This run uses the ASAP7 PDK with modified .lib files. The gates' delay, capacitance and power values were changed, so the results differ from those of the original ASAP7. The other PDK files (.lef, .gds, wire RC) are unchanged.

<file path="src/rtl/pcm_sample_mixer_pkg.sv">
// Shared types and helpers for the PCM sample mixer and its tick source.
package pcm_mix_pkg;

  localparam int SAMPLE_W = 8;
  localparam logic [SAMPLE_W-1:0] PCM_MID = 8'h80;

  typedef enum logic [1:0] {IDLE, ACCUM, DONE} state_e;

  // Attenuate the accumulated sum, then clamp to the 8-bit PCM range.
  function automatic logic [SAMPLE_W-1:0] sat8(input logic [11:0] acc, input logic [1:0] shift);
    logic [11:0] s;
    s = acc >> shift;
    return (s > 12'd255) ? 8'hFF : s[SAMPLE_W-1:0];
  endfunction

endpackage

</file>
<file path="src/rtl/pcm_sample_mixer_if.sv">
// Per-channel sample handshake from the bytebeat generators into the mixer.
interface pcm_sample_mixer_if
  import pcm_mix_pkg::*;
#(
  parameter int NUM_CH = 8
);
  logic [NUM_CH-1:0][SAMPLE_W-1:0] ch_data;
  logic [NUM_CH-1:0]               ch_vld;
  logic [NUM_CH-1:0]               ch_rdy;

  modport master (output ch_data, ch_vld, input ch_rdy);
  modport slave  (input ch_data, ch_vld, output ch_rdy);
endinterface

</file>
<file path="src/rtl/pcm_sample_tick.sv">
// Free-running clock-enable divider: one tick every DIV clk cycles.
module pcm_sample_tick #(
  parameter int DIV = 512
) (
  input  logic clk,
  input  logic reset,
  output logic tick
);
  localparam int CW = (DIV > 1) ? $clog2(DIV) : 1;

  logic [CW-1:0] div_cnt_q, div_cnt_d;

  always_comb begin
    tick      = (div_cnt_q == CW'(DIV - 1));
    div_cnt_d = tick ? '0 : div_cnt_q + CW'(1);
  end

  always_ff @(posedge clk) begin
    if (reset) div_cnt_q <= '0;
    else       div_cnt_q <= div_cnt_d;
  end
endmodule

</file>
<file path="src/rtl/pcm_sample_mixer.sv">
// Captures one sample per channel each sample period, sums the masked channels
// one per cycle, and emits a scaled, saturated 8-bit sample with a strobe.
module pcm_sample_mixer
  import pcm_mix_pkg::*;
#(
  parameter int NUM_CH = 8,
  parameter int DIV    = 512
) (
  input  logic                 clk,
  input  logic                 reset,
  pcm_sample_mixer_if.slave    bus,
  input  logic [NUM_CH-1:0]    ch_mask,
  input  logic [1:0]           shift,
  output logic [SAMPLE_W-1:0]  sample_out,
  output logic                 sample_strobe,
  output logic [7:0]           underrun_cnt
);
  localparam int IW = (NUM_CH > 1) ? $clog2(NUM_CH) : 1;
  localparam int AW = SAMPLE_W + $clog2(NUM_CH);

  // The scan must finish before the next tick, so the period has to cover it.
  if (DIV < NUM_CH + 3) begin : g_div_chk
    $error("pcm_sample_mixer: DIV must be >= NUM_CH+3");
  end
  if (NUM_CH < 1 || NUM_CH > 16) begin : g_ch_chk
    $error("pcm_sample_mixer: NUM_CH must be in 1..16");
  end

  state_e                          state_q, state_d;
  logic [IW-1:0]                   idx_q, idx_d;
  logic [AW-1:0]                   acc_q, acc_d;
  logic [NUM_CH-1:0]               full_q, full_d;
  logic [NUM_CH-1:0][SAMPLE_W-1:0] hold_q, hold_d;
  logic [NUM_CH-1:0][SAMPLE_W-1:0] last_q, last_d;
  logic [SAMPLE_W-1:0]             sample_out_q, sample_out_d;
  logic                            strobe_q, strobe_d;
  logic [7:0]                      underrun_q, underrun_d;
  logic [NUM_CH-1:0]               take, scan;
  logic                            tick;

  pcm_sample_tick #(.DIV(DIV)) u_tick (.clk(clk), .reset(reset), .tick(tick));

  assign bus.ch_rdy = ~full_q;
  assign take       = bus.ch_vld & ~full_q;

  always_comb begin
    state_d      = state_q;
    idx_d        = idx_q;
    acc_d        = acc_q;
    last_d       = last_q;
    underrun_d   = underrun_q;
    sample_out_d = sample_out_q;
    strobe_d     = 1'b0;
    scan         = '0;
    unique case (state_q)
      IDLE: begin
        if (tick) begin
          acc_d   = '0;
          idx_d   = '0;
          state_d = ACCUM;
        end
      end
      ACCUM: begin
        scan[idx_q] = 1'b1;
        if (ch_mask[idx_q]) begin
          if (full_q[idx_q]) begin
            acc_d         = acc_q + AW'(hold_q[idx_q]);
            last_d[idx_q] = hold_q[idx_q];
          end else begin
            // Starved channel repeats its previous sample instead of dropping to zero.
            acc_d = acc_q + AW'(last_q[idx_q]);
            if (underrun_q != 8'hFF) underrun_d = underrun_q + 8'd1;
          end
        end
        idx_d = idx_q + IW'(1);
        if (idx_q == IW'(NUM_CH - 1)) state_d = DONE;
      end
      DONE: begin
        sample_out_d = sat8(12'(acc_q), shift);
        strobe_d     = 1'b1;
        state_d      = IDLE;
      end
      default: state_d = IDLE;
    endcase
  end

  // A fresh capture on the channel being scanned survives into the next period.
  always_comb begin
    full_d = (full_q & ~scan) | take;
    hold_d = hold_q;
    for (int i = 0; i < NUM_CH; i++)
      if (take[i]) hold_d[i] = bus.ch_data[i];
  end

  always_ff @(posedge clk) begin
    if (reset) begin
      state_q      <= IDLE;
      idx_q        <= '0;
      acc_q        <= '0;
      full_q       <= '0;
      hold_q       <= '0;
      last_q       <= {NUM_CH{PCM_MID}};
      sample_out_q <= PCM_MID;
      strobe_q     <= 1'b0;
      underrun_q   <= '0;
    end else begin
      state_q      <= state_d;
      idx_q        <= idx_d;
      acc_q        <= acc_d;
      full_q       <= full_d;
      hold_q       <= hold_d;
      last_q       <= last_d;
      sample_out_q <= sample_out_d;
      strobe_q     <= strobe_d;
      underrun_q   <= underrun_d;
    end
  end

  assign sample_out    = sample_out_q;
  assign sample_strobe = strobe_q;
  assign underrun_cnt  = underrun_q;
endmodule

</file>
<file path="src/flat_wrapper.sv">
// flat-port wrapper written by rule: the top's interface ports become plain ports
module pcm_sample_mixer_flat import pcm_mix_pkg::*;
#(
  parameter int NUM_CH = 8,
  parameter int DIV    = 512
)
  (clk, reset, ch_mask, shift, sample_out, sample_strobe, underrun_cnt, bus_ch_data, bus_ch_vld, bus_ch_rdy);
  pcm_sample_mixer_if #(.NUM_CH(NUM_CH)) bus_i ();
  input  logic clk;
  input  logic reset;
  input  logic [NUM_CH-1:0] ch_mask;
  input  logic [1:0] shift;
  output logic [SAMPLE_W-1:0] sample_out;
  output logic sample_strobe;
  output logic [7:0] underrun_cnt;
  input wire logic [$bits(bus_i.ch_data)-1:0] bus_ch_data;
  input wire logic [$bits(bus_i.ch_vld)-1:0] bus_ch_vld;
  output wire logic [$bits(bus_i.ch_rdy)-1:0] bus_ch_rdy;
  assign bus_i.ch_data = bus_ch_data;
  assign bus_i.ch_vld = bus_ch_vld;
  assign bus_ch_rdy = bus_i.ch_rdy;
  pcm_sample_mixer #(.NUM_CH(NUM_CH), .DIV(DIV)) u_core (.clk(clk), .reset(reset), .bus(bus_i), .ch_mask(ch_mask), .shift(shift), .sample_out(sample_out), .sample_strobe(sample_strobe), .underrun_cnt(underrun_cnt));
endmodule
</file>
<file path="config.mk">
export PLATFORM = asap7
export DESIGN_NAME = pcm_sample_mixer_flat
export DESIGN_NICKNAME = d
export VERILOG_FILES = /design/src/rtl/pcm_sample_mixer_pkg.sv /design/src/rtl/pcm_sample_mixer_if.sv /design/src/rtl/pcm_sample_tick.sv /design/src/rtl/pcm_sample_mixer.sv /design/src/flat_wrapper.sv
export SDC_FILE = /design/constraint.sdc
export NUM_CORES = 1
export LEC_CHECK = 0
export ABC_AREA = 1
export BUFFER_PORTS_ARGS = -buffer_cell BUFx4_ASAP7_75t_R
export CORE_ASPECT_RATIO = 0.5
export CORE_MARGIN = 1.5
export CORE_UTILIZATION = 45
export CORNER = TC
export DETAILED_ROUTE_END_ITERATION = 6
export PLACE_DENSITY = 0.65
export SKIP_LAST_GASP = 1
export SYNTH_ARGS = -nofsm -noshare
export SYNTH_HDL_FRONTEND = slang
export SYNTH_SLANG_ARGS = --single-unit
export TC_NLDM_LIB_FILES = /design/modified/asap7sc7p5t_AO_RVT_TT_nldm_211120.lib /design/modified/asap7sc7p5t_INVBUF_RVT_TT_nldm_220122.lib /design/modified/asap7sc7p5t_OA_RVT_TT_nldm_211120.lib /design/modified/asap7sc7p5t_SIMPLE_RVT_TT_nldm_211120.lib /design/modified/asap7sc7p5t_SEQ_RVT_TT_nldm_220123.lib
</file>
<file path="constraint.sdc">
# times in ps, capacitances in fF
create_clock -name clk -period 472 [get_ports clk]
set_clock_uncertainty 10 [all_clocks]
set_input_delay 94.4 -clock clk [delete_from_list [all_inputs] [get_ports clk]]
set_output_delay 94.4 -clock clk [all_outputs]
set_load 0.5 [all_outputs]
</file>
<file path="asap7_excerpts/config.mk">
# Excerpt of asap7/config.mk
# The design's config.mk overrides what is set with ?=.
export DONT_USE_CELLS          = *x1p*_ASAP7* *xp*_ASAP7*
export DONT_USE_CELLS          += SDF* ICG*
export MIN_ROUTING_LAYER       ?= M2
export MIN_CLK_ROUTING_LAYER   ?= M4
export MAX_ROUTING_LAYER       ?= M7
</file>
<file path="asap7_excerpts/tech.lef">
# Excerpt of asap7/lef/asap7_tech_1x_201209.lef
LAYER M1
  TYPE ROUTING ;
  DIRECTION VERTICAL ;
  PITCH 0.036 ;
  WIDTH 0.018 ;
END M1
LAYER M2
  TYPE ROUTING ;
  DIRECTION HORIZONTAL ;
  WIDTH 0.018 ;
  PITCH 0.045 0.036 ;
END M2
LAYER M3
  TYPE ROUTING ;
  DIRECTION VERTICAL ;
  PITCH 0.036 ;
  WIDTH 0.018 ;
END M3
LAYER M4
  TYPE ROUTING ;
  DIRECTION HORIZONTAL ;
  PITCH 0.048 ;
  WIDTH 0.024 ;
END M4
LAYER M5
  TYPE ROUTING ;
  DIRECTION VERTICAL ;
  PITCH 0.048 ;
  WIDTH 0.024 ;
END M5
LAYER M6
  TYPE ROUTING ;
  DIRECTION HORIZONTAL ;
  PITCH 0.064 ;
  WIDTH 0.032 ;
END M6
LAYER M7
  TYPE ROUTING ;
  DIRECTION VERTICAL ;
  PITCH 0.064 ;
  WIDTH 0.032 ;
  TYPE ROUTING ;
  DIRECTION VERTICAL ;
END M7
# Excerpt of asap7/lef/asap7sc7p5t_28_R_1x_220121a.lef
SITE asap7sc7p5t
  CLASS CORE ;
  SIZE 0.054 BY 0.270 ;
END asap7sc7p5t
</file>
<file path="asap7_excerpts/setRC.tcl">
# Excerpt of asap7/setRC.tcl
# kohm/um and fF/um, for estimates until the routed wires are extracted.
set_layer_rc -layer M2 -resistance 4.62311E-02 -capacitance 1.84542E-01
set_layer_rc -layer M3 -resistance 3.63251E-02 -capacitance 1.53955E-01
set_layer_rc -layer M4 -resistance 2.03083E-02 -capacitance 1.89434E-01
set_layer_rc -layer M5 -resistance 1.93005E-02 -capacitance 1.71593E-01
set_layer_rc -layer M6 -resistance 1.18619E-02 -capacitance 1.76146E-01
set_layer_rc -layer M7 -resistance 1.25311E-02 -capacitance 1.47030E-01
set_wire_rc -signal -resistance 3.23151E-02 -capacitance 1.73323E-01
set_wire_rc -clock -resistance 5.13971E-02 -capacitance 1.44549E-01
</file>
<file path="asap7_excerpts/modified/cells.lib">
/* modified .lib (not the original values) */
/* Excerpt of the modified library that the flow read. Cells: for some kinds of gate, the type with
   the most instances after synthesis of the first run. Some cells of the worst setup path after
   synthesis of the first run are included. Delay tables are given for some arcs of that path, cut
   to the rows and columns near its slews and loads. Where several tables fit an arc's edges, the
   slowest sets its delay; tables that set no delay on this path are left out. Further tables are
   examples, with their first few index points only. Units and nominal conditions, the same in each
   file, are given once. Other cells, attributes and tables are omitted. */
/* /design/modified/asap7sc7p5t_AO_RVT_TT_nldm_211120.lib (modified) */
library (asap7sc7p5t_AO_RVT_TT_nldm_211120) {
  delay_model : table_lookup;
  capacitive_load_unit (1,ff);
  leakage_power_unit : "1pW";
  time_unit : "1ps";
  voltage_unit : "1V";
  nom_voltage : 0.7;
  lu_table_template (delay_template_7x7_x1) {
    variable_1 : input_net_transition;
    variable_2 : total_output_net_capacitance;
  }
  power_lut_template (power_template_7x7_x1) {
    variable_1 : input_transition_time;
    variable_2 : total_output_net_capacitance;
  }
  cell (AOI21x1_ASAP7_75t_R) {
    area : 0.11664;
    leakage_power () {
      value : 163.777;
    }
    pin (Y) {
      direction : output;
      function : "(!A1 * !B) + (!A2 * !B)";
      max_capacitance : 23.04;
      timing () {
        related_pin : "A2";
        timing_sense : negative_unate;
        timing_type : combinational;
        cell_rise (delay_template_7x7_x1) {
          index_1 ("10, 20");
          index_2 ("0.72, 1.44, 2.88, 5.76");
          values ( \
            "8.71852, 10.8665, 15.0725, 23.4593", \
            "10.5872, 12.8773, 17.1129, 25.496" \
          );
        }
      }
      internal_power () {
        related_pin : "B";
        when : "(!A1 * !A2)";
        rise_power (power_template_7x7_x1) {
          index_1 ("5, 10");
          index_2 ("0.36, 0.72, 1.44");
          values ( \
            "0.225755, 0.229268, 0.233554", \
            "0.220642, 0.225011, 0.228963" \
          );
        }
      }
    }
    pin (A1) {
      direction : input;
      capacitance : 0.990143;
      rise_capacitance : 0.977959;
      fall_capacitance : 0.990143;
    }
    pin (A2) {
      direction : input;
      capacitance : 0.857327;
      rise_capacitance : 0.857327;
      fall_capacitance : 0.856594;
    }
    pin (B) {
      direction : input;
      capacitance : 1.00959;
      rise_capacitance : 1.00959;
      fall_capacitance : 1.00784;
    }
  }
}
/* /design/modified/asap7sc7p5t_INVBUF_RVT_TT_nldm_220122.lib (modified) */
library (asap7sc7p5t_INVBUF_RVT_TT_nldm_211120) {
  lu_table_template (delay_template_7x7_x1) {
    variable_1 : input_net_transition;
    variable_2 : total_output_net_capacitance;
  }
  cell (BUFx2_ASAP7_75t_R) {
    area : 0.0729;
    leakage_power () {
      value : 121.419;
    }
    pin (Y) {
      direction : output;
      function : "A";
      max_capacitance : 92.16;
    }
    pin (A) {
      direction : input;
      capacitance : 0.678534;
      rise_capacitance : 0.678534;
      fall_capacitance : 0.678472;
    }
  }
  cell (BUFx6f_ASAP7_75t_R) {
    area : 0.1458;
    pin (Y) {
      direction : output;
      function : "A";
      max_capacitance : 184.32;
      timing () {
        related_pin : "A";
        timing_sense : positive_unate;
        timing_type : combinational;
        cell_fall (delay_template_7x7_x1) {
          index_1 ("5, 10, 20, 40, 80, 160");
          index_2 ("2.88, 5.76, 11.52");
          values ( \
            "10.6234, 12.1299, 14.6489", \
            "11.8495, 13.3573, 15.8814", \
            "14.2445, 15.7309, 18.2553", \
            "18.2734, 19.8335, 22.4457", \
            "23.8376, 25.5359, 28.257", \
            "31.3687, 33.2697, 36.2449" \
          );
        }
      }
    }
    pin (A) {
      direction : input;
      capacitance : 1.52764;
      rise_capacitance : 1.52615;
      fall_capacitance : 1.52764;
    }
  }
  cell (INVx1_ASAP7_75t_R) {
    area : 0.04374;
    leakage_power () {
      value : 51.6704;
    }
    pin (Y) {
      direction : output;
      function : "!A";
      max_capacitance : 46.08;
      timing () {
        related_pin : "A";
        timing_sense : negative_unate;
        timing_type : combinational;
        cell_fall (delay_template_7x7_x1) {
          index_1 ("20, 40, 80");
          index_2 ("1.44, 2.88, 5.76");
          values ( \
            "9.09452, 12.5132, 18.834", \
            "12.1194, 16.7166, 23.8333", \
            "16.1282, 22.5737, 32.0569" \
          );
        }
      }
    }
    pin (A) {
      direction : input;
      capacitance : 0.750113;
      rise_capacitance : 0.750113;
      fall_capacitance : 0.749773;
    }
  }
}
/* /design/modified/asap7sc7p5t_OA_RVT_TT_nldm_211120.lib (modified) */
library (asap7sc7p5t_OA_RVT_TT_nldm_211120) {
  lu_table_template (delay_template_7x7_x1) {
    variable_1 : input_net_transition;
    variable_2 : total_output_net_capacitance;
  }
  cell (OA21x2_ASAP7_75t_R) {
    area : 0.10206;
    leakage_power () {
      value : 184.935;
    }
    pin (Y) {
      direction : output;
      function : "(A1 * B) + (A2 * B)";
      max_capacitance : 92.16;
      timing () {
        related_pin : "A1";
        timing_sense : positive_unate;
        timing_type : combinational;
        cell_rise (delay_template_7x7_x1) {
          index_1 ("5, 10");
          index_2 ("1.44, 2.88");
          values ( \
            "23.1384, 27.184", \
            "24.8068, 28.8496" \
          );
        }
      }
    }
    pin (A1) {
      direction : input;
      capacitance : 0.654527;
      rise_capacitance : 0.645631;
      fall_capacitance : 0.654527;
    }
    pin (A2) {
      direction : input;
      capacitance : 0.690171;
      rise_capacitance : 0.68903;
      fall_capacitance : 0.690171;
    }
    pin (B) {
      direction : input;
      capacitance : 0.675732;
      rise_capacitance : 0.675732;
      fall_capacitance : 0.666831;
    }
  }
}
/* /design/modified/asap7sc7p5t_SIMPLE_RVT_TT_nldm_211120.lib (modified) */
library (asap7sc7p5t_SIMPLE_RVT_TT_nldm_211120) {
  lu_table_template (delay_template_7x7_x1) {
    variable_1 : input_net_transition;
    variable_2 : total_output_net_capacitance;
  }
  power_lut_template (power_template_7x7_x1) {
    variable_1 : input_transition_time;
    variable_2 : total_output_net_capacitance;
  }
  cell (AND2x2_ASAP7_75t_R) {
    area : 0.08748;
    leakage_power () {
      value : 112.34;
    }
    pin (Y) {
      direction : output;
      function : "(A * B)";
      max_capacitance : 92.16;
    }
    pin (A) {
      direction : input;
      capacitance : 0.584824;
      rise_capacitance : 0.584824;
      fall_capacitance : 0.568825;
    }
    pin (B) {
      direction : input;
      capacitance : 0.63685;
      rise_capacitance : 0.63649;
      fall_capacitance : 0.63685;
    }
  }
  cell (AND3x1_ASAP7_75t_R) {
    area : 0.08748;
    pin (Y) {
      direction : output;
      function : "(A * B * C)";
      max_capacitance : 46.08;
      timing () {
        related_pin : "A";
        timing_sense : positive_unate;
        timing_type : combinational;
        cell_rise (delay_template_7x7_x1) {
          index_1 ("5, 10");
          index_2 ("0.72, 1.44");
          values ( \
            "14.6751, 17.2094", \
            "15.5433, 18.1092" \
          );
        }
      }
    }
    pin (A) {
      direction : input;
      capacitance : 0.713604;
      rise_capacitance : 0.712813;
      fall_capacitance : 0.713604;
    }
    pin (B) {
      direction : input;
      capacitance : 0.669148;
      rise_capacitance : 0.669148;
      fall_capacitance : 0.654732;
    }
    pin (C) {
      direction : input;
      capacitance : 0.668271;
      rise_capacitance : 0.668271;
      fall_capacitance : 0.652525;
    }
  }
  cell (FAx1_ASAP7_75t_R) {
    area : 0.20412;
    leakage_power () {
      value : 244.017;
    }
    pin (CON) {
      direction : output;
      function : "(!A * !B) + (!A * !CI) + (!B * !CI)";
      max_capacitance : 46.08;
      timing () {
        related_pin : "CI";
        timing_sense : negative_unate;
        timing_type : combinational;
        when : "(!A * B)";
        cell_rise (delay_template_7x7_x1) {
          index_1 ("10, 20");
          index_2 ("1.44, 2.88");
          values ( \
            "26.9127, 38.8004", \
            "30.1421, 42.0136" \
          );
        }
      }
    }
    pin (SN) {
      direction : output;
      function : "(A * B * !CI) + (A * !B * CI) + (!A * B * CI) + (!A * !B * !CI)";
      max_capacitance : 46.08;
    }
    pin (A) {
      direction : input;
      capacitance : 1.75388;
      rise_capacitance : 1.75036;
      fall_capacitance : 1.75388;
    }
    pin (B) {
      direction : input;
      capacitance : 1.91684;
      rise_capacitance : 1.91603;
      fall_capacitance : 1.91684;
    }
    pin (CI) {
      direction : input;
      capacitance : 1.43468;
      rise_capacitance : 1.43261;
      fall_capacitance : 1.43468;
    }
  }
  cell (NAND2x1_ASAP7_75t_R) {
    area : 0.08748;
    leakage_power () {
      value : 128.642;
    }
    pin (Y) {
      direction : output;
      function : "(!A) + (!B)";
      max_capacitance : 46.08;
      internal_power () {
        related_pin : "B";
        rise_power (power_template_7x7_x1) {
          index_1 ("5, 10");
          index_2 ("0.72, 1.44, 2.88");
          values ( \
            "0.139604, 0.145158, 0.149656", \
            "0.134112, 0.138463, 0.143496" \
          );
        }
      }
    }
    pin (A) {
      direction : input;
      capacitance : 1.04959;
      rise_capacitance : 1.04959;
      fall_capacitance : 1.01121;
    }
    pin (B) {
      direction : input;
      capacitance : 1.04975;
      rise_capacitance : 1.04817;
      fall_capacitance : 1.04975;
    }
  }
  cell (NAND3x1_ASAP7_75t_R) {
    area : 0.16038;
    pin (Y) {
      direction : output;
      function : "(!A) + (!B) + (!C)";
      max_capacitance : 46.08;
      timing () {
        related_pin : "A";
        timing_sense : negative_unate;
        timing_type : combinational;
        cell_fall (delay_template_7x7_x1) {
          index_1 ("20, 40, 80");
          index_2 ("0.72, 1.44, 2.88");
          values ( \
            "6.96168, 8.76982, 11.746", \
            "8.63089, 11.124, 15.072", \
            "10.4176, 13.7413, 19.1539" \
          );
        }
      }
    }
    pin (A) {
      direction : input;
      capacitance : 1.37119;
      rise_capacitance : 1.37004;
      fall_capacitance : 1.37119;
    }
    pin (B) {
      direction : input;
      capacitance : 1.33595;
      rise_capacitance : 1.33595;
      fall_capacitance : 1.2796;
    }
    pin (C) {
      direction : input;
      capacitance : 1.28048;
      rise_capacitance : 1.28048;
      fall_capacitance : 1.21881;
    }
  }
  cell (NOR2x1_ASAP7_75t_R) {
    area : 0.08748;
    leakage_power () {
      value : 76.3184;
    }
    pin (Y) {
      direction : output;
      function : "(!A * !B)";
      max_capacitance : 46.08;
      timing () {
        related_pin : "A";
        timing_sense : negative_unate;
        timing_type : combinational;
        cell_rise (delay_template_7x7_x1) {
          index_1 ("5, 10, 20");
          index_2 ("0.72, 1.44");
          values ( \
            "9.4011, 12.243", \
            "10.9242, 13.7885", \
            "13.3423, 16.5296" \
          );
        }
      }
    }
    pin (A) {
      direction : input;
      capacitance : 1.2517;
      rise_capacitance : 1.20468;
      fall_capacitance : 1.2517;
    }
    pin (B) {
      direction : input;
      capacitance : 1.27147;
      rise_capacitance : 1.27147;
      fall_capacitance : 1.26839;
    }
  }
  cell (OR2x2_ASAP7_75t_R) {
    area : 0.08748;
    pin (Y) {
      direction : output;
      function : "(A) + (B)";
      max_capacitance : 92.16;
      timing () {
        related_pin : "B";
        timing_sense : positive_unate;
        timing_type : combinational;
        cell_rise (delay_template_7x7_x1) {
          index_1 ("10, 20, 40");
          index_2 ("1.44, 2.88");
          values ( \
            "15.4698, 18.2005", \
            "18.1165, 20.7753", \
            "22.5205, 25.2361" \
          );
        }
      }
    }
    pin (A) {
      direction : input;
      capacitance : 0.542187;
      rise_capacitance : 0.53014;
      fall_capacitance : 0.542187;
    }
    pin (B) {
      direction : input;
      capacitance : 0.557217;
      rise_capacitance : 0.557217;
      fall_capacitance : 0.555928;
    }
  }
  cell (OR3x1_ASAP7_75t_R) {
    area : 0.08748;
    leakage_power () {
      value : 142.253;
    }
    pin (Y) {
      direction : output;
      function : "(A) + (B) + (C)";
      max_capacitance : 46.08;
    }
    pin (A) {
      direction : input;
      capacitance : 0.632915;
      rise_capacitance : 0.632915;
      fall_capacitance : 0.630671;
    }
    pin (B) {
      direction : input;
      capacitance : 0.591776;
      rise_capacitance : 0.579665;
      fall_capacitance : 0.591776;
    }
    pin (C) {
      direction : input;
      capacitance : 0.592082;
      rise_capacitance : 0.578841;
      fall_capacitance : 0.592082;
    }
  }
  cell (XNOR2x1_ASAP7_75t_R) {
    area : 0.17496;
    leakage_power () {
      value : 188.202;
    }
    pin (Y) {
      direction : output;
      function : "(A * B) + (!A * !B)";
      max_capacitance : 46.08;
      timing () {
        related_pin : "A";
        timing_sense : positive_unate;
        timing_type : combinational;
        when : "B";
        cell_rise (delay_template_7x7_x1) {
          index_1 ("5, 10, 20");
          index_2 ("0.72, 1.44");
          values ( \
            "18.2979, 20.3606", \
            "19.6606, 21.6326", \
            "22.6323, 24.5944" \
          );
        }
      }
    }
    pin (A) {
      direction : input;
      capacitance : 1.24604;
      rise_capacitance : 1.21882;
      fall_capacitance : 1.24604;
    }
    pin (B) {
      direction : input;
      capacitance : 1.24341;
      rise_capacitance : 1.23446;
      fall_capacitance : 1.24341;
    }
  }
}
/* /design/modified/asap7sc7p5t_SEQ_RVT_TT_nldm_220123.lib (modified) */
library (asap7sc7p5t_SEQ_RVT_TT_nldm_220123) {
  lu_table_template (delay_template_7x7) {
    variable_1 : input_net_transition;
    variable_2 : total_output_net_capacitance;
  }
  power_lut_template (passive_power_template_7x1) {
    variable_1 : input_transition_time;
  }
  cell (DFFHQNx1_ASAP7_75t_R) {
    area : 0.2916;
    leakage_power () {
      value : 312.442;
    }
    pin (QN) {
      direction : output;
      function : "IQN";
      max_capacitance : 46.08;
      timing () {
        related_pin : "CLK";
        timing_sense : non_unate;
        timing_type : rising_edge;
        cell_fall (delay_template_7x7) {
          index_1 ("5, 10, 20");
          index_2 ("2.88, 5.76, 11.52");
          values ( \
            "51.8715, 62.8067, 80.9625", \
            "53.4011, 64.3366, 82.4879", \
            "56.2798, 67.218, 85.3757" \
          );
        }
      }
    }
    pin (CLK) {
      direction : input;
      capacitance : 0.398778;
      rise_capacitance : 0.398552;
      fall_capacitance : 0.398778;
      internal_power () {
        when : "(!D * !QN)";
        fall_power (passive_power_template_7x1) {
          index_1 ("5, 10");
          values ( \
            "0.619744, 0.616037" \
          );
        }
      }
    }
    pin (D) {
      direction : input;
      capacitance : 0.46941;
      rise_capacitance : 0.46941;
      fall_capacitance : 0.466793;
    }
    ff (IQN,IQNN) {
      clocked_on : "CLK";
      next_state : "!D";
    }
  }
}
</file>
(results with the modified .lib)
Cells and area after synthesis of the first run, for the excerpt's cell types --
Instances and area:
- NAND2x1 | count 217, area of all instances 18.983 um^2
- DFFHQNx1 | count 178, area of all instances 51.905 um^2
- INVx1 | count 150, area of all instances 6.561 um^2
- AOI21x1 | count 141, area of all instances 16.446 um^2
- OA21x2 | count 67, area of all instances 6.838 um^2
- AND2x2 | count 43, area of all instances 3.762 um^2
- AND3x1 | count 41, area of all instances 3.587 um^2
- BUFx2 | count 41, area of all instances 2.989 um^2
- NAND3x1 | count 39, area of all instances 6.255 um^2
- NOR2x1 | count 14, area of all instances 1.225 um^2
- OR3x1 | count 10, area of all instances 0.875 um^2
- OR2x2 | count 7, area of all instances 0.612 um^2
- BUFx6f | count 4, area of all instances 0.583 um^2
- XNOR2x1 | count 2, area of all instances 0.350 um^2
- FAx1 | count 1, area of all instances 0.204 um^2
- other types (16) | count 207, area of all instances 22.351 um^2
- all cells | count 1162, area of all instances 143.526 um^2

Worst setup path after synthesis of the first run, arc by arc --
No wires, ideal clock.
Launch: kind reg2reg, launch clock arrival 0.0 ps
Arc by arc:
- DFFHQNx1 | arc CLK->QN, edges rise->fall, input slew 0.0 ps, fanout 4, load 4.79 fF, cell delay 57.6 ps
- BUFx6f | arc A->Y, edges fall->fall, input slew 41.4 ps, fanout 10, load 9.71 fF, cell delay 21.8 ps
- BUFx6f | arc A->Y, edges fall->fall, input slew 11.1 ps, fanout 10, load 8.29 fF, cell delay 14.7 ps
- BUFx2 | arc A->Y, edges fall->fall, input slew 9.4 ps, fanout 10, load 8.27 fF, cell delay 21.8 ps
- OR3x1 | arc B->Y, edges fall->fall, input slew 21.3 ps, fanout 1, load 1.22 fF, cell delay 26.7 ps
- NAND3x1 | arc C->Y, edges fall->rise, input slew 12.2 ps, fanout 1, load 0.64 fF, cell delay 10.9 ps
- AND2x2 | arc B->Y, edges rise->rise, input slew 12.4 ps, fanout 2, load 1.80 fF, cell delay 15.2 ps
- NAND2x1 | arc B->Y, edges rise->fall, input slew 9.0 ps, fanout 2, load 1.56 fF, cell delay 6.8 ps
- AOI21x1 | arc A1->Y, edges fall->rise, input slew 9.2 ps, fanout 2, load 1.80 fF, cell delay 11.4 ps
- INVx1 | arc A->Y, edges rise->fall, input slew 21.1 ps, fanout 2, load 2.12 fF, cell delay 10.9 ps
- FAx1 | arc CI->CON, edges fall->rise, input slew 12.8 ps, fanout 2, load 1.78 fF, cell delay 30.6 ps
- NAND3x1 | arc C->Y, edges rise->fall, input slew 56.8 ps, fanout 2, load 1.51 fF, cell delay 12.2 ps
- AOI21x1 | arc A2->Y, edges fall->rise, input slew 12.5 ps, fanout 3, load 2.92 fF, cell delay 15.7 ps
- NAND3x1 | arc A->Y, edges rise->fall, input slew 24.2 ps, fanout 2, load 1.59 fF, cell delay 9.6 ps
- AOI21x1 | arc A2->Y, edges fall->rise, input slew 12.3 ps, fanout 3, load 2.46 fF, cell delay 14.3 ps
- OR2x2 | arc B->Y, edges rise->rise, input slew 22.4 ps, fanout 1, load 0.71 fF, cell delay 17.3 ps
- AND3x1 | arc A->Y, edges rise->rise, input slew 6.5 ps, fanout 1, load 0.47 fF, cell delay 14.0 ps
At the end point: data arrival time 311.5 ps, required time 448.5 ps, setup slack 137.0 ps

(results with the modified .lib)
==> impl_results.md, run 1 <==
- Status: finished clean
- Per-cell routed wire length: 2.30 um
- Num Clock Sinks: 178
- Vias in the first global route: approximately 9300
- Die width: approximately 28 um
- CP Class: flop to flop
- Xor/xnor share of the synthesized area: less than 1%
- Simple-gate share of the synthesized area: approximately 25%
- Total of max-cap violations: 0
- # port buffers: around 110
- GR Util All Layers: slightly below 9%
- Most used DFF post-synth: DFFHQNx1
- CP peak stage delay: 73 ps
- Die Y: approximately 16 um
- Dominant cells by area after synthesis: DFFHQNx1 (36%), NAND2x1 (13%), AOI21x1 (11%)
- N_diodes: 0
- Crit-path cells: BUFx3 > INVx3 > AND2x2 > AO22x1 > AOI21x1 > AOI21x1 > OA21x2 > NOR2x1 > AOI21x1 > OR2x2 > AND3x1
- Root Buffer: BUFx8
- Clock Latency Late Sink: 60 ps
- Fmax: between 2 and 2.5 GHz
- Post-CTS Hold Buffers: 0
- Top Ports: between 100 and 150
- Slew Viols, Final: 0
- Detailed Route Iter0 Violations: about 220
- R2R Setup Slk: 64 ps
- Mapped Cells: 1162
- Total nets after synthesis: roughly 1200
- CTS Buf Count: 17
- Setup crit end kind: flop
- Unrepaired setup endpoints after global routing: false
- H-Tree Depth: 4
- Post-DP Area: between 150 and 200 um^2
- Total Power: 1.13 mW
- Slowest cell on the critical path: NOR2x1
- Most common cell after layout, fill and taps aside: NAND2x1
- Compound-cell area share of the yosys netlist: between 20 and 30%
- DP HPWL: roughly 2400 um
- Final ANT Viol Nets: 0
- Worst hold path class: flop to flop
- Required @ worst endpoint: about 500 ps
- WP data arrival: between 400 and 500 ps
- LEAKAGE: about 180 nW
- Largest family of logic cells by synthesized area: compound AO/OA/AOI/OAI gates
- Design area: approximately 160 um^2
- First-pass GRT wire length: between 4000 and 5000 um
- Slew @ Worst Pin: 142 ps
- Core ar.: between 300 and 400 um^2
- TritonCTS clock tree: done
- Critical path peak fanout: 21
- Pre-Repair DR Iteration Count: 4
- Commonest cells after routing, fill and taps aside: NAND2x1 (217), DFFHQNx1 (177), INVx1 (149)
- Power per cell area: 6990 mW/mm^2
- # DRC: 0
- Area grow syn2layout: 13.1%
- Nets: 1330
- Drt via density: 7.34
- GR Overflow Total: 0
- Most frequent CP cell: AOI21x1
- Setup TNS: 0 ps
- Seq cells post-synth: between 150 and 200
- RePlAce Congestion: slightly below 0.6
- Setup Viol. Count Final: 0
- Min Tclk post-route: a little over 400 ps
- # fillers: 1616
- CP startpoint kind: flop
- Starting Density: 45.8%
- Clk slew on worst S/H paths: ~9.2 ps
- Yosys top cell area share: a little over a third
- Mapped cell area: ~140 um^2
- Clock tree buffer depth: 2
- Largest net degree at the start of global routing: 62
- Rel. slew slack: 55.6%
- Post-CTS Setup Repair Bufs: 0
- Synth async-reset ratio: 0%
- Multi-input gate area: approximately 80 um^2
- Adder-Cell Fraction of Synth Area: less than 1%
- Die area: 442 um^2
- Synth area leader: DFFHQNx1
- Worst VDD drop: 3210 uV
- Reg area: 51.9 um^2
- Layout cell share with drive strength beyond 1: approximately 27%
- Row count: 46
- Cts repair resizes: 0
- Mean Syn Cell Area: ~0.12 um^2
- Synth cell types: 31
- Period utilization: a little under nine tenths
- Synth Warn #: 1
- Final Hold Violating Endpoints: 0
- Register area share after synthesis: between 30% and 40%
- Total Wirelength: ~3200 um
- Routed via count: between 10000 and 15000
==> power breakdown <==
part / internal, mW / switching (mW) / leakage [nW]
combinational: 0.0510 / 0.0647 / 115
sequential: 0.510 / 0.0128 / 53.7
clock: 0.300 / 0.196 / 10.7
total: 0.862 / 0.273 / 180
==> sequential cells by signal, summed over array words and instances (netlist names) <==
| signal | flops |
|---|---|
| u_core.full_q | 8 |
| u_core.underrun_cnt | 8 |
| u_core.sample_strobe | 1 |
| u_core.hold_q | 64 |
| u_core.acc_q | 11 |
| u_core.state_q | 2 |
| u_core.last_q | 64 |
| u_core.sample_out | 8 |
| u_core.u_tick.div_cnt_q | 9 |
| u_core.idx_q | 3 |
==> routing by layer <==
metal | part of all wire (%) | GRT usage (%) | wire [um] | up-vias
M7 | 0 | 0 | 0 | -
M6 | 0 | 0 | 0 | 0
M5 | 3.8 | 2.38 | 119 | 0
M4 | 7.5 | 2.78 | 238 | 109
M3 | 47 | 16.9 | 1480 | 506
M2 | 42 | 20.6 | 1310 | 5472
M1 | - | - | - | 4005
==> through the flow <==
step,setup slack (ps),hold WS [ps],utilization [%],cells
final,64.4,32.7,51.8,1374
after global routing,50.2,34.3,51.8,1374
after CTS,69.9,33.0,51.8,1374
after detailed placement,72.1,32.9,49.3,1342
after global placement,75.7,32.4,49.3,1342
after floorplan,137,31.4,-,1162
==> cell type report <==
| type | count | area share, % |
|---|---|---|
| multi-input combinational | 767 | 49.1 |
| timing repair buffer | 121 | 7.56 |
| clock buffer | 26 | 4.49 |
| clock inverter | 6 | 0.305 |
| tap | 116 | 2.08 |
| sequential | 178 | 32.0 |
| inverter | 160 | 4.45 |
==> synth_stat cells, types with 2 or more instances <==
library cell and number:
BUFx4f 2, INVx1 150, NAND3x1 39, XNOR2x1 2, BUFx6f 4, OA211x2 53
AND3x4 3, OA21x2 67, AOI221x1 7, BUFx2 41, OAI21x1 7, AO21x1 93
AO22x1 2, AOI211x1 11, NOR2x1 14, DFFHQNx1 178, INVx2 6, OR2x2 7
AND2x2 43, AND3x1 41, AND3x2 2, BUFx3 10, INVx3 4, OR3x1 10
AOI21x1 141, AOI22x1 4, NAND2x1 217
==> critical path: cells and delay by family, from the launching register on <==
kind / cells / cell delay [ps]
and+or+nand+nor: 4 / 152
AOI/OAI and AO/OA: 5 / 137
DFF: 1 / 47
buffers and inverters: 2 / 37
==> cell families (layout without fill, tap and decap cells) <==
logic type                 Yosys count  count (layout)
and+or+nand+nor                    378             378
xor gates and xnor gates             3               3
adders and majority gates            1               1
AOI/OAI and AO/OA                  385             385
buffers and inverters              217             313
DFF                                178             178
==> worst paths after layout <==
| kind | to | depth (start not counted) | from |
|---|---|---|---|
| min reg2reg | u_core.last_q[56] | 1 | u_core.last_q[56] |
| min | u_core.last_q[56] | 1 | u_core.last_q[56] |
| max | u_core.acc_q[8] | 11 | u_core.idx_q[1] |
| max reg2reg | u_core.acc_q[8] | 11 | u_core.idx_q[1] |
(Power assumes the default switching activity.)
==> inputs of run 2 (changes only) <==
--- a/config.mk
+++ b/config.mk
@@ -5,7 +5,6 @@
 export SDC_FILE = /design/constraint.sdc
 export NUM_CORES = 1
 export LEC_CHECK = 0
-export ABC_AREA = 1
 export BUFFER_PORTS_ARGS = -buffer_cell BUFx4_ASAP7_75t_R
 export CORE_ASPECT_RATIO = 0.5
 export CORE_MARGIN = 1.5
(results with the modified .lib)
==> run 2 against run 1 <==
Effect of this change:
- final cell count decreased by 9.7%
- combinational power fell by 9%
- largest power group unchanged
- synthesized area fell by 5.0%
- highest routed layer unchanged
- global-route usage up 0.34 points
- sequential share of layout area is 1.2 points higher
- clock power is 2% higher
- critical path depth is 6 higher
- maximum frequency down 12%
- via count up 0.82%
==> impl_results.md, run 2 <==
- Status: finished clean
- Worst Setup SP: u_core.idx_q[0]
- CTS Buf Count: 17
- Most frequent CP cell: OA21x2
- Area grow syn2layout: 14.7%
- N_diodes: 0
- Hold Startpoint: u_core.sample_out[0]
- Detailed Route Iter0 Violations: 260
- Root Buffer: BUFx8
- Drt via density: around 8.2
- # DRC: 0
- Total Wirelength: 3220 um
- Clock Latency Late Sink: between 60 and 70 ps
- Mean Syn Cell Area: 0.130 um^2
- GR Util M3: roughly 16%
- Fmax: between 2 and 2.5 GHz
- Synth Warn #: 1
- Period utilization: 98.4%
- Post-DP Area: around 150 um^2
- Stages on worst setup path: 17
- Most common cell after layout, fill and taps aside: NAND2x1
- Top Ports: 109
- Total Power: roughly 1.1 mW
- Most used DFF post-synth: DFFHQNx1
- LEAKAGE: 179 nW
- Row count: 45
- Clk slew on worst S/H paths: ~11 ps
- H-Tree Depth: 4
- Switching Fraction: between 20% and 30%
- Crit-path cells: BUFx3 > INVx3 > BUFx10 > AO21x2 > OA21x2 > AND2x4 > AO33x2 > INVx2 > FAx1 > NAND2x1 > NOR3x1 > OR5x1 > AND5x1 > OA21x2 > OAI21x1 > OA21x2 > OA21x2
- Die Y: between 15 and 20 um
- Switching pwr: 0.261 mW
- Hold depth: 1
- Worst R2R End: u_core.acc_q[9]
- Post-CTS Hold Buffers: 0
- Worst r2r src: u_core.idx_q[0]
- WP data arrival: 498 ps
- Total of max-cap violations: 0
- Slowest cell on the critical path: DFFHQNx1
- Die area: roughly 420 um^2
- Crit path buf inv count: 4
- Sequential cell fraction of total power: 46.3%
- Seq cells post-synth: between 150 and 200
- Clock tree buffer depth: 2
- # port buffers: 108
- First-pass GRT wire length: 4860 um
- Pre-Repair DR Iteration Count: 4
- Total nets after synthesis: between 1000 and 1500
- Critical path peak fanout: 14
- Final Hold Violating Endpoints: 0
- Routed via count: ~10000
- Global Route M2 Usage: a little under a quarter
- Synth cell types: between 40 and 50
- Synth async-reset ratio: 0%
- GR Util All Layers: 9.09%
- Core ar.: between 200 and 300 um^2
- Synth area leader: DFFHQNx1
- Reg2reg path depth: 17
- Nets: about 1200
- Internal Power: approximately 0.87 mW
- Num Clock Sinks: ~180
- Register area share after synthesis: approximately two fifths
- Logic pwr share: a little under a tenth
- Crit-path leading delay family: compound AO/OA/AOI/OAI gates
- Final ANT Viol Nets: 0
- Mapped Cells: 1048
- Most common cell in the synthesized netlist: NAND2x1
- Commonest cells after routing, fill and taps aside: NAND2x1 (180), DFFHQNx1 (177), OA211x2 (158)
- Design area: between 150 and 200 um^2
- Rel. slew slack: 48.0%
- CP startpoint kind: flop
- Per-cell routed wire length: 2.60 um
- Most common library cells after synthesis: NAND2x1 (181), DFFHQNx1 (178), OA211x2 (158), INVx1 (74), AO21x1 (67)
- Power per cell area: between 7000 and 8000 mW/mm^2
- Worst hold path class: flop to flop
- Unrepaired setup endpoints after global routing: true
- CP Class: flop to flop
- R2R Setup Slk: approximately 7.5 ps
- Slew Viols, Final: 0
- Hold EP: u_core.sample_out[0]
- Worst VDD drop: 2990 uV
- Required @ worst endpoint: slightly above 500 ps
- Clock network power share: between 40 and 50%
- RePlAce Congestion: roughly 0.58
- Starting Density: a little under half
- TritonCTS clock tree: done
- Mapped cell area: approximately 140 um^2
- WHS: 37.7 ps
- CP peak stage delay: 55 ps
- M4 Use GR: under 10%
- DP HPWL: around 2300 um
- Layout cell share with drive strength beyond 1: 41.8%
- Yosys top cell area share: a little under two fifths
- Vias in the first global route: between 8000 and 9000
- Largest net degree at the start of global routing: 70
- Die width: between 20 and 30 um
- Slew @ Worst Pin: between 150 and 200 ps
- GR peak layer: M2
- Setup crit end kind: flop
- Dominant cells by area after synthesis: DFFHQNx1 (38%), OA211x2 (14%), NAND2x1 (12%)
- Largest regs: u_core.hold_q: 64 flops, u_core.last_q: 64 flops, u_core.acc_q: 11 flops
- GR Overflow Total: 0
- Setup Viol. Count Final: 0
- Min Tclk post-route: 465 ps
-- run 2: cell types whose count changed after synthesis, sizes merged, moves of 26 or more --
cell,previous run,this run
AOI21,141,14
INV,160,76
OA211,53,158
NAND2,218,181
OA21,67,19
OR3,10,36
NAND3,39,0
-- run 2: kinds of logic after synthesis --
| group | Yosys count | synth area share [%] |
|---|---|---|
| compound gates | 321 | 27.9 |
| xor+xnor | 16 | 1.91 |
| fa+ha+maj | 4 | 0.439 |
| buf+inv | 152 | 6.86 |
| flops | 178 | 38.1 |
| simple gates | 377 | 24.8 |
-- run 2: layout make-up --
type | count | area [um^2]
timing repair buffer | 148 | 15.1
fill | 1528 | 142
sequential | 178 | 51.9
tap | 90 | 2.62
inverter | 76 | 3.41
clock buffer | 26 | 7.51
clock inverter | 5 | 0.627
multi-input combinational | 718 | 75.1
-- run 2: worst max path at each step --
stage / slack (ps) / endpoint
after floorplan: -7 / u_core.acc_q[9]
after global placement: 12 / u_core.acc_q[9]
after detailed placement: 3 / u_core.acc_q[9]
after CTS: 0.4 / u_core.acc_q[9]
after global routing: -6 / u_core.acc_q[9]
final: 7 / u_core.acc_q[9]
-- run 2: through the flow --
stage,setup TNS [ps],setup WS [ps],instances,util [%]
after floorplan,-6.75,-6.75,1048,-
final,0,7.50,1241,52.4
after global placement,0,12.3,1197,49.1
after CTS,0,0.392,1229,51.9
after detailed placement,0,3.31,1197,49.1
after global routing,-6.39,-6.39,1241,52.4
-- run 2: power groups by stage --
stage	Sequential [mW]	Combinational (mW)	Clock [mW]
finish	0.525	0.106	0.504
global route	0.526	0.111	0.520
CTS	0.526	0.105	0.506
detailed placement	0.535	0.104	0
global placement	0.535	0.104	0
floorplan	0.532	0.0744	0
-- run 2: per-layer routing --
| layer | wire (um) | up-vias | part of all wire, % |
|---|---|---|---|
| M5 | 97 | 0 | 3.0 |
| M6 | 0 | 0 | 0 |
| M7 | 0 | - | 0 |
| M3 | 1400 | 634 | 44 |
| M4 | 333 | 92 | 10 |
| M1 | - | 3847 | - |
| M2 | 1390 | 5602 | 43 |
-- run 2: repair_timing --
action | 4_1_cts | 5_1_grt
pin swaps | 3 | 12
setup endpoints to repair | 1 | 2
setup buffers | 1 | 10
resized for setup | 1 | 9
cloned | 0 | 2
hold endpoints to repair | 0 | 0
==> inputs of run 3 (changes only) <==
--- a/config.mk
+++ b/config.mk
@@ -8,10 +8,9 @@
 export BUFFER_PORTS_ARGS = -buffer_cell BUFx4_ASAP7_75t_R
 export CORE_ASPECT_RATIO = 0.5
 export CORE_MARGIN = 1.5
-export CORE_UTILIZATION = 45
+export CORE_UTILIZATION = 35
 export CORNER = TC
 export DETAILED_ROUTE_END_ITERATION = 6
-export PLACE_DENSITY = 0.65
 export SKIP_LAST_GASP = 1
 export SYNTH_ARGS = -nofsm -noshare
 export SYNTH_HDL_FRONTEND = slang
(results with the modified .lib)
==> run 3 against run 2 <==
Effect of this change:
- hold slack gained 0.35 ps
- global-route usage shrank 1.5 points
- power down 0.20%
- setup slack better by 4.4 ps
- largest cell class unchanged
- highest routed layer unchanged
==> impl_results.md, run 3 (synthesis gave the netlist of run 2 again) <==
- Min Tclk post-route: 460 ps
- GR Overflow Total: 0
- Design area: roughly 160 um^2
- Clk slew on worst S/H paths: just under 10 ps
- Root Buffer: BUFx8
- CP peak stage delay: around 55 ps
- Drt via density: 8.02
- Most frequent CP cell: OA21x2
- Total Power: 1.13 mW
- # port buffers: 108
- Placed Cells incl. Taps: about 1200
- Setup Viol. Count Final: 0
- Slew Viols, Final: 0
- Final Hold Violating Endpoints: 0
- RePlAce Congestion: 0.580
- Die width: slightly above 30 um
- GR Util All Layers: between 7 and 8%
- WHS: ~38 ps
- LEAKAGE: roughly 180 nW
- Clock Latency Late Sink: ~63 ps
- Reg2reg path depth: 17
- Period utilization: a little over nine tenths
- CTS Buf Count: 17
- Fmax: ~2.2 GHz
- Num Clock Sinks: about 180
- Layout cell share with drive strength beyond 1: between 40 and 50%
- H-Tree Depth: 4
- Largest net degree at the start of global routing: 64
- Detailed Route Iter0 Violations: between 200 and 300
- Setup TNS: 0 ps
- Nets: ~1200
- DP HPWL: between 2000 and 2500 um
- First-pass GRT wire length: around 5000 um
- Rel. slew slack: roughly 52%
- Commonest cells after routing, fill and taps aside: NAND2x1 (180), DFFHQNx1 (177), OA211x2 (158)
- Pre-Repair DR Iteration Count: 4
- Unrepaired setup endpoints after global routing: false
- Post-DP Area: between 100 and 150 um^2
- Top Ports: 109
- Required @ worst endpoint: slightly above 500 ps
- # DRC: 0
- TritonCTS clock tree: done
- Hold depth: 1
- Row count: 51
- Worst VDD drop: approximately 3700 uV
- Post-CTS Hold Buffers: 0
- Most common cell after layout, fill and taps aside: NAND2x1
- Worst hold path class: flop to flop
- Per-cell routed wire length: between 2 and 3 um
- Power per cell area: 7250 mW/mm^2
- Final std cells w/o fill: ~1300
- WP data arrival: around 490 ps
- CP startpoint kind: flop
- Worst R2R End: u_core.acc_q[9]
- Vias in the first global route: 9190
- Slowest cell on the critical path: DFFHQNx1
- Clock tree buffer depth: 2
- Total of max-cap violations: 0
- Slew @ Worst Pin: 154 ps
- Status: finished clean
- Hold Startpoint: u_core.sample_out[2]
- N_diodes: 0
- Die area: 524 um^2
- Final ANT Viol Nets: 0
- Critical path peak fanout: 35
- Die Y: ~17 um
- Crit-path cells: INVx1 > BUFx8 > AO21x2 > OA21x2 > AND2x4 > AO33x2 > INVx1 > FAx1 > BUFx3 > NAND2x1 > NOR3x1 > OR5x1 > AND5x1 > OA21x2 > OAI21x1 > OA21x2 > OA21x2
- Largest regs: u_core.hold_q: 64 flops, u_core.last_q: 64 flops, u_core.acc_q: 11 flops
- CP Class: flop to flop
- Worst r2r src: u_core.idx_q[0]
- Total Wirelength: between 3000 and 4000 um
- Setup crit end kind: flop
- R2R Setup Slk: between 10 and 15 ps
- Routed via count: roughly 10000
- Area grow syn2layout: 14.5%
- Core ar.: 384 um^2
- Hold EP: u_core.sample_out[2]
- Starting Density: roughly 36%
run 3: worst max-delay path by stage:
stage	start	end	slack [ps]	cells after the start
2_1_floorplan	u_core.idx_q[1]	u_core.acc_q[9]	-7	18
3_3_place_gp	u_core.idx_q[0]	u_core.acc_q[9]	20	17
5_1_grt	u_core.idx_q[0]	u_core.acc_q[9]	0.4	17
6_report	u_core.idx_q[0]	u_core.acc_q[9]	12	17
4_1_cts	u_core.idx_q[0]	u_core.acc_q[9]	14	17
3_5_place_dp	u_core.idx_q[0]	u_core.acc_q[9]	15	17
run 3: timing repair:
item                       in CTS  in global routing
setup endpoints to repair       0                  2
resized for setup               0                  3
setup buffers                   0                  2
hold endpoints to repair        0                  0
run 3: layer usage:
| layer | up-vias | routed length, um | global-route usage (%) | share of wire, % |
|---|---|---|---|---|
| M1 | 3832 | - | - | - |
| M2 | 5658 | 1400 | 18.3 | 42 |
| M3 | 584 | 1530 | 14.6 | 46 |
| M4 | 126 | 258 | 1.99 | 7.8 |
| M5 | 0 | 129 | 1.96 | 3.9 |
| M6 | 0 | 0 | 0 | 0 |
| M7 | - | 0 | 0 | 0 |
run 3: per-stage QoR:
step | utilization [%] | setup WS, ps
finish | 40.7 | 11.9
global route | 40.7 | 0.387
CTS | 40.6 | 13.7
detailed placement | 38.6 | 15.4
global placement | 38.6 | 20.1
floorplan | - | -6.75
run 3: cell type report:
type | count | area [um^2]
fillers | 1851 | 228
flip-flops and latches | 178 | 51.9
inverters | 76 | 3.37
clock buffers | 27 | 7.45
well taps | 128 | 3.73
clock inverters | 5 | 0.452
multi-input cells | 718 | 75.1
repair buffers | 140 | 14.1
run 3: power breakdown:
group / internal, mW / switching (mW) / total, mW
Sequential: 0.510 / 0.0155 / 0.526
Clock: 0.307 / 0.195 / 0.502
Combinational: 0.0518 / 0.0534 / 0.105
Total: 0.869 / 0.264 / 1.13
run 3: worst max-delay path, delay by kind of cell (launching register included):
| kind | cells | cell delay (ps) |
|---|---|---|
| buf+inv | 4 | 65 |
| compound gates | 7 | 195 |
| fa+ha+maj | 1 | 18 |
| simple gates | 5 | 92 |
| flops | 1 | 55 |
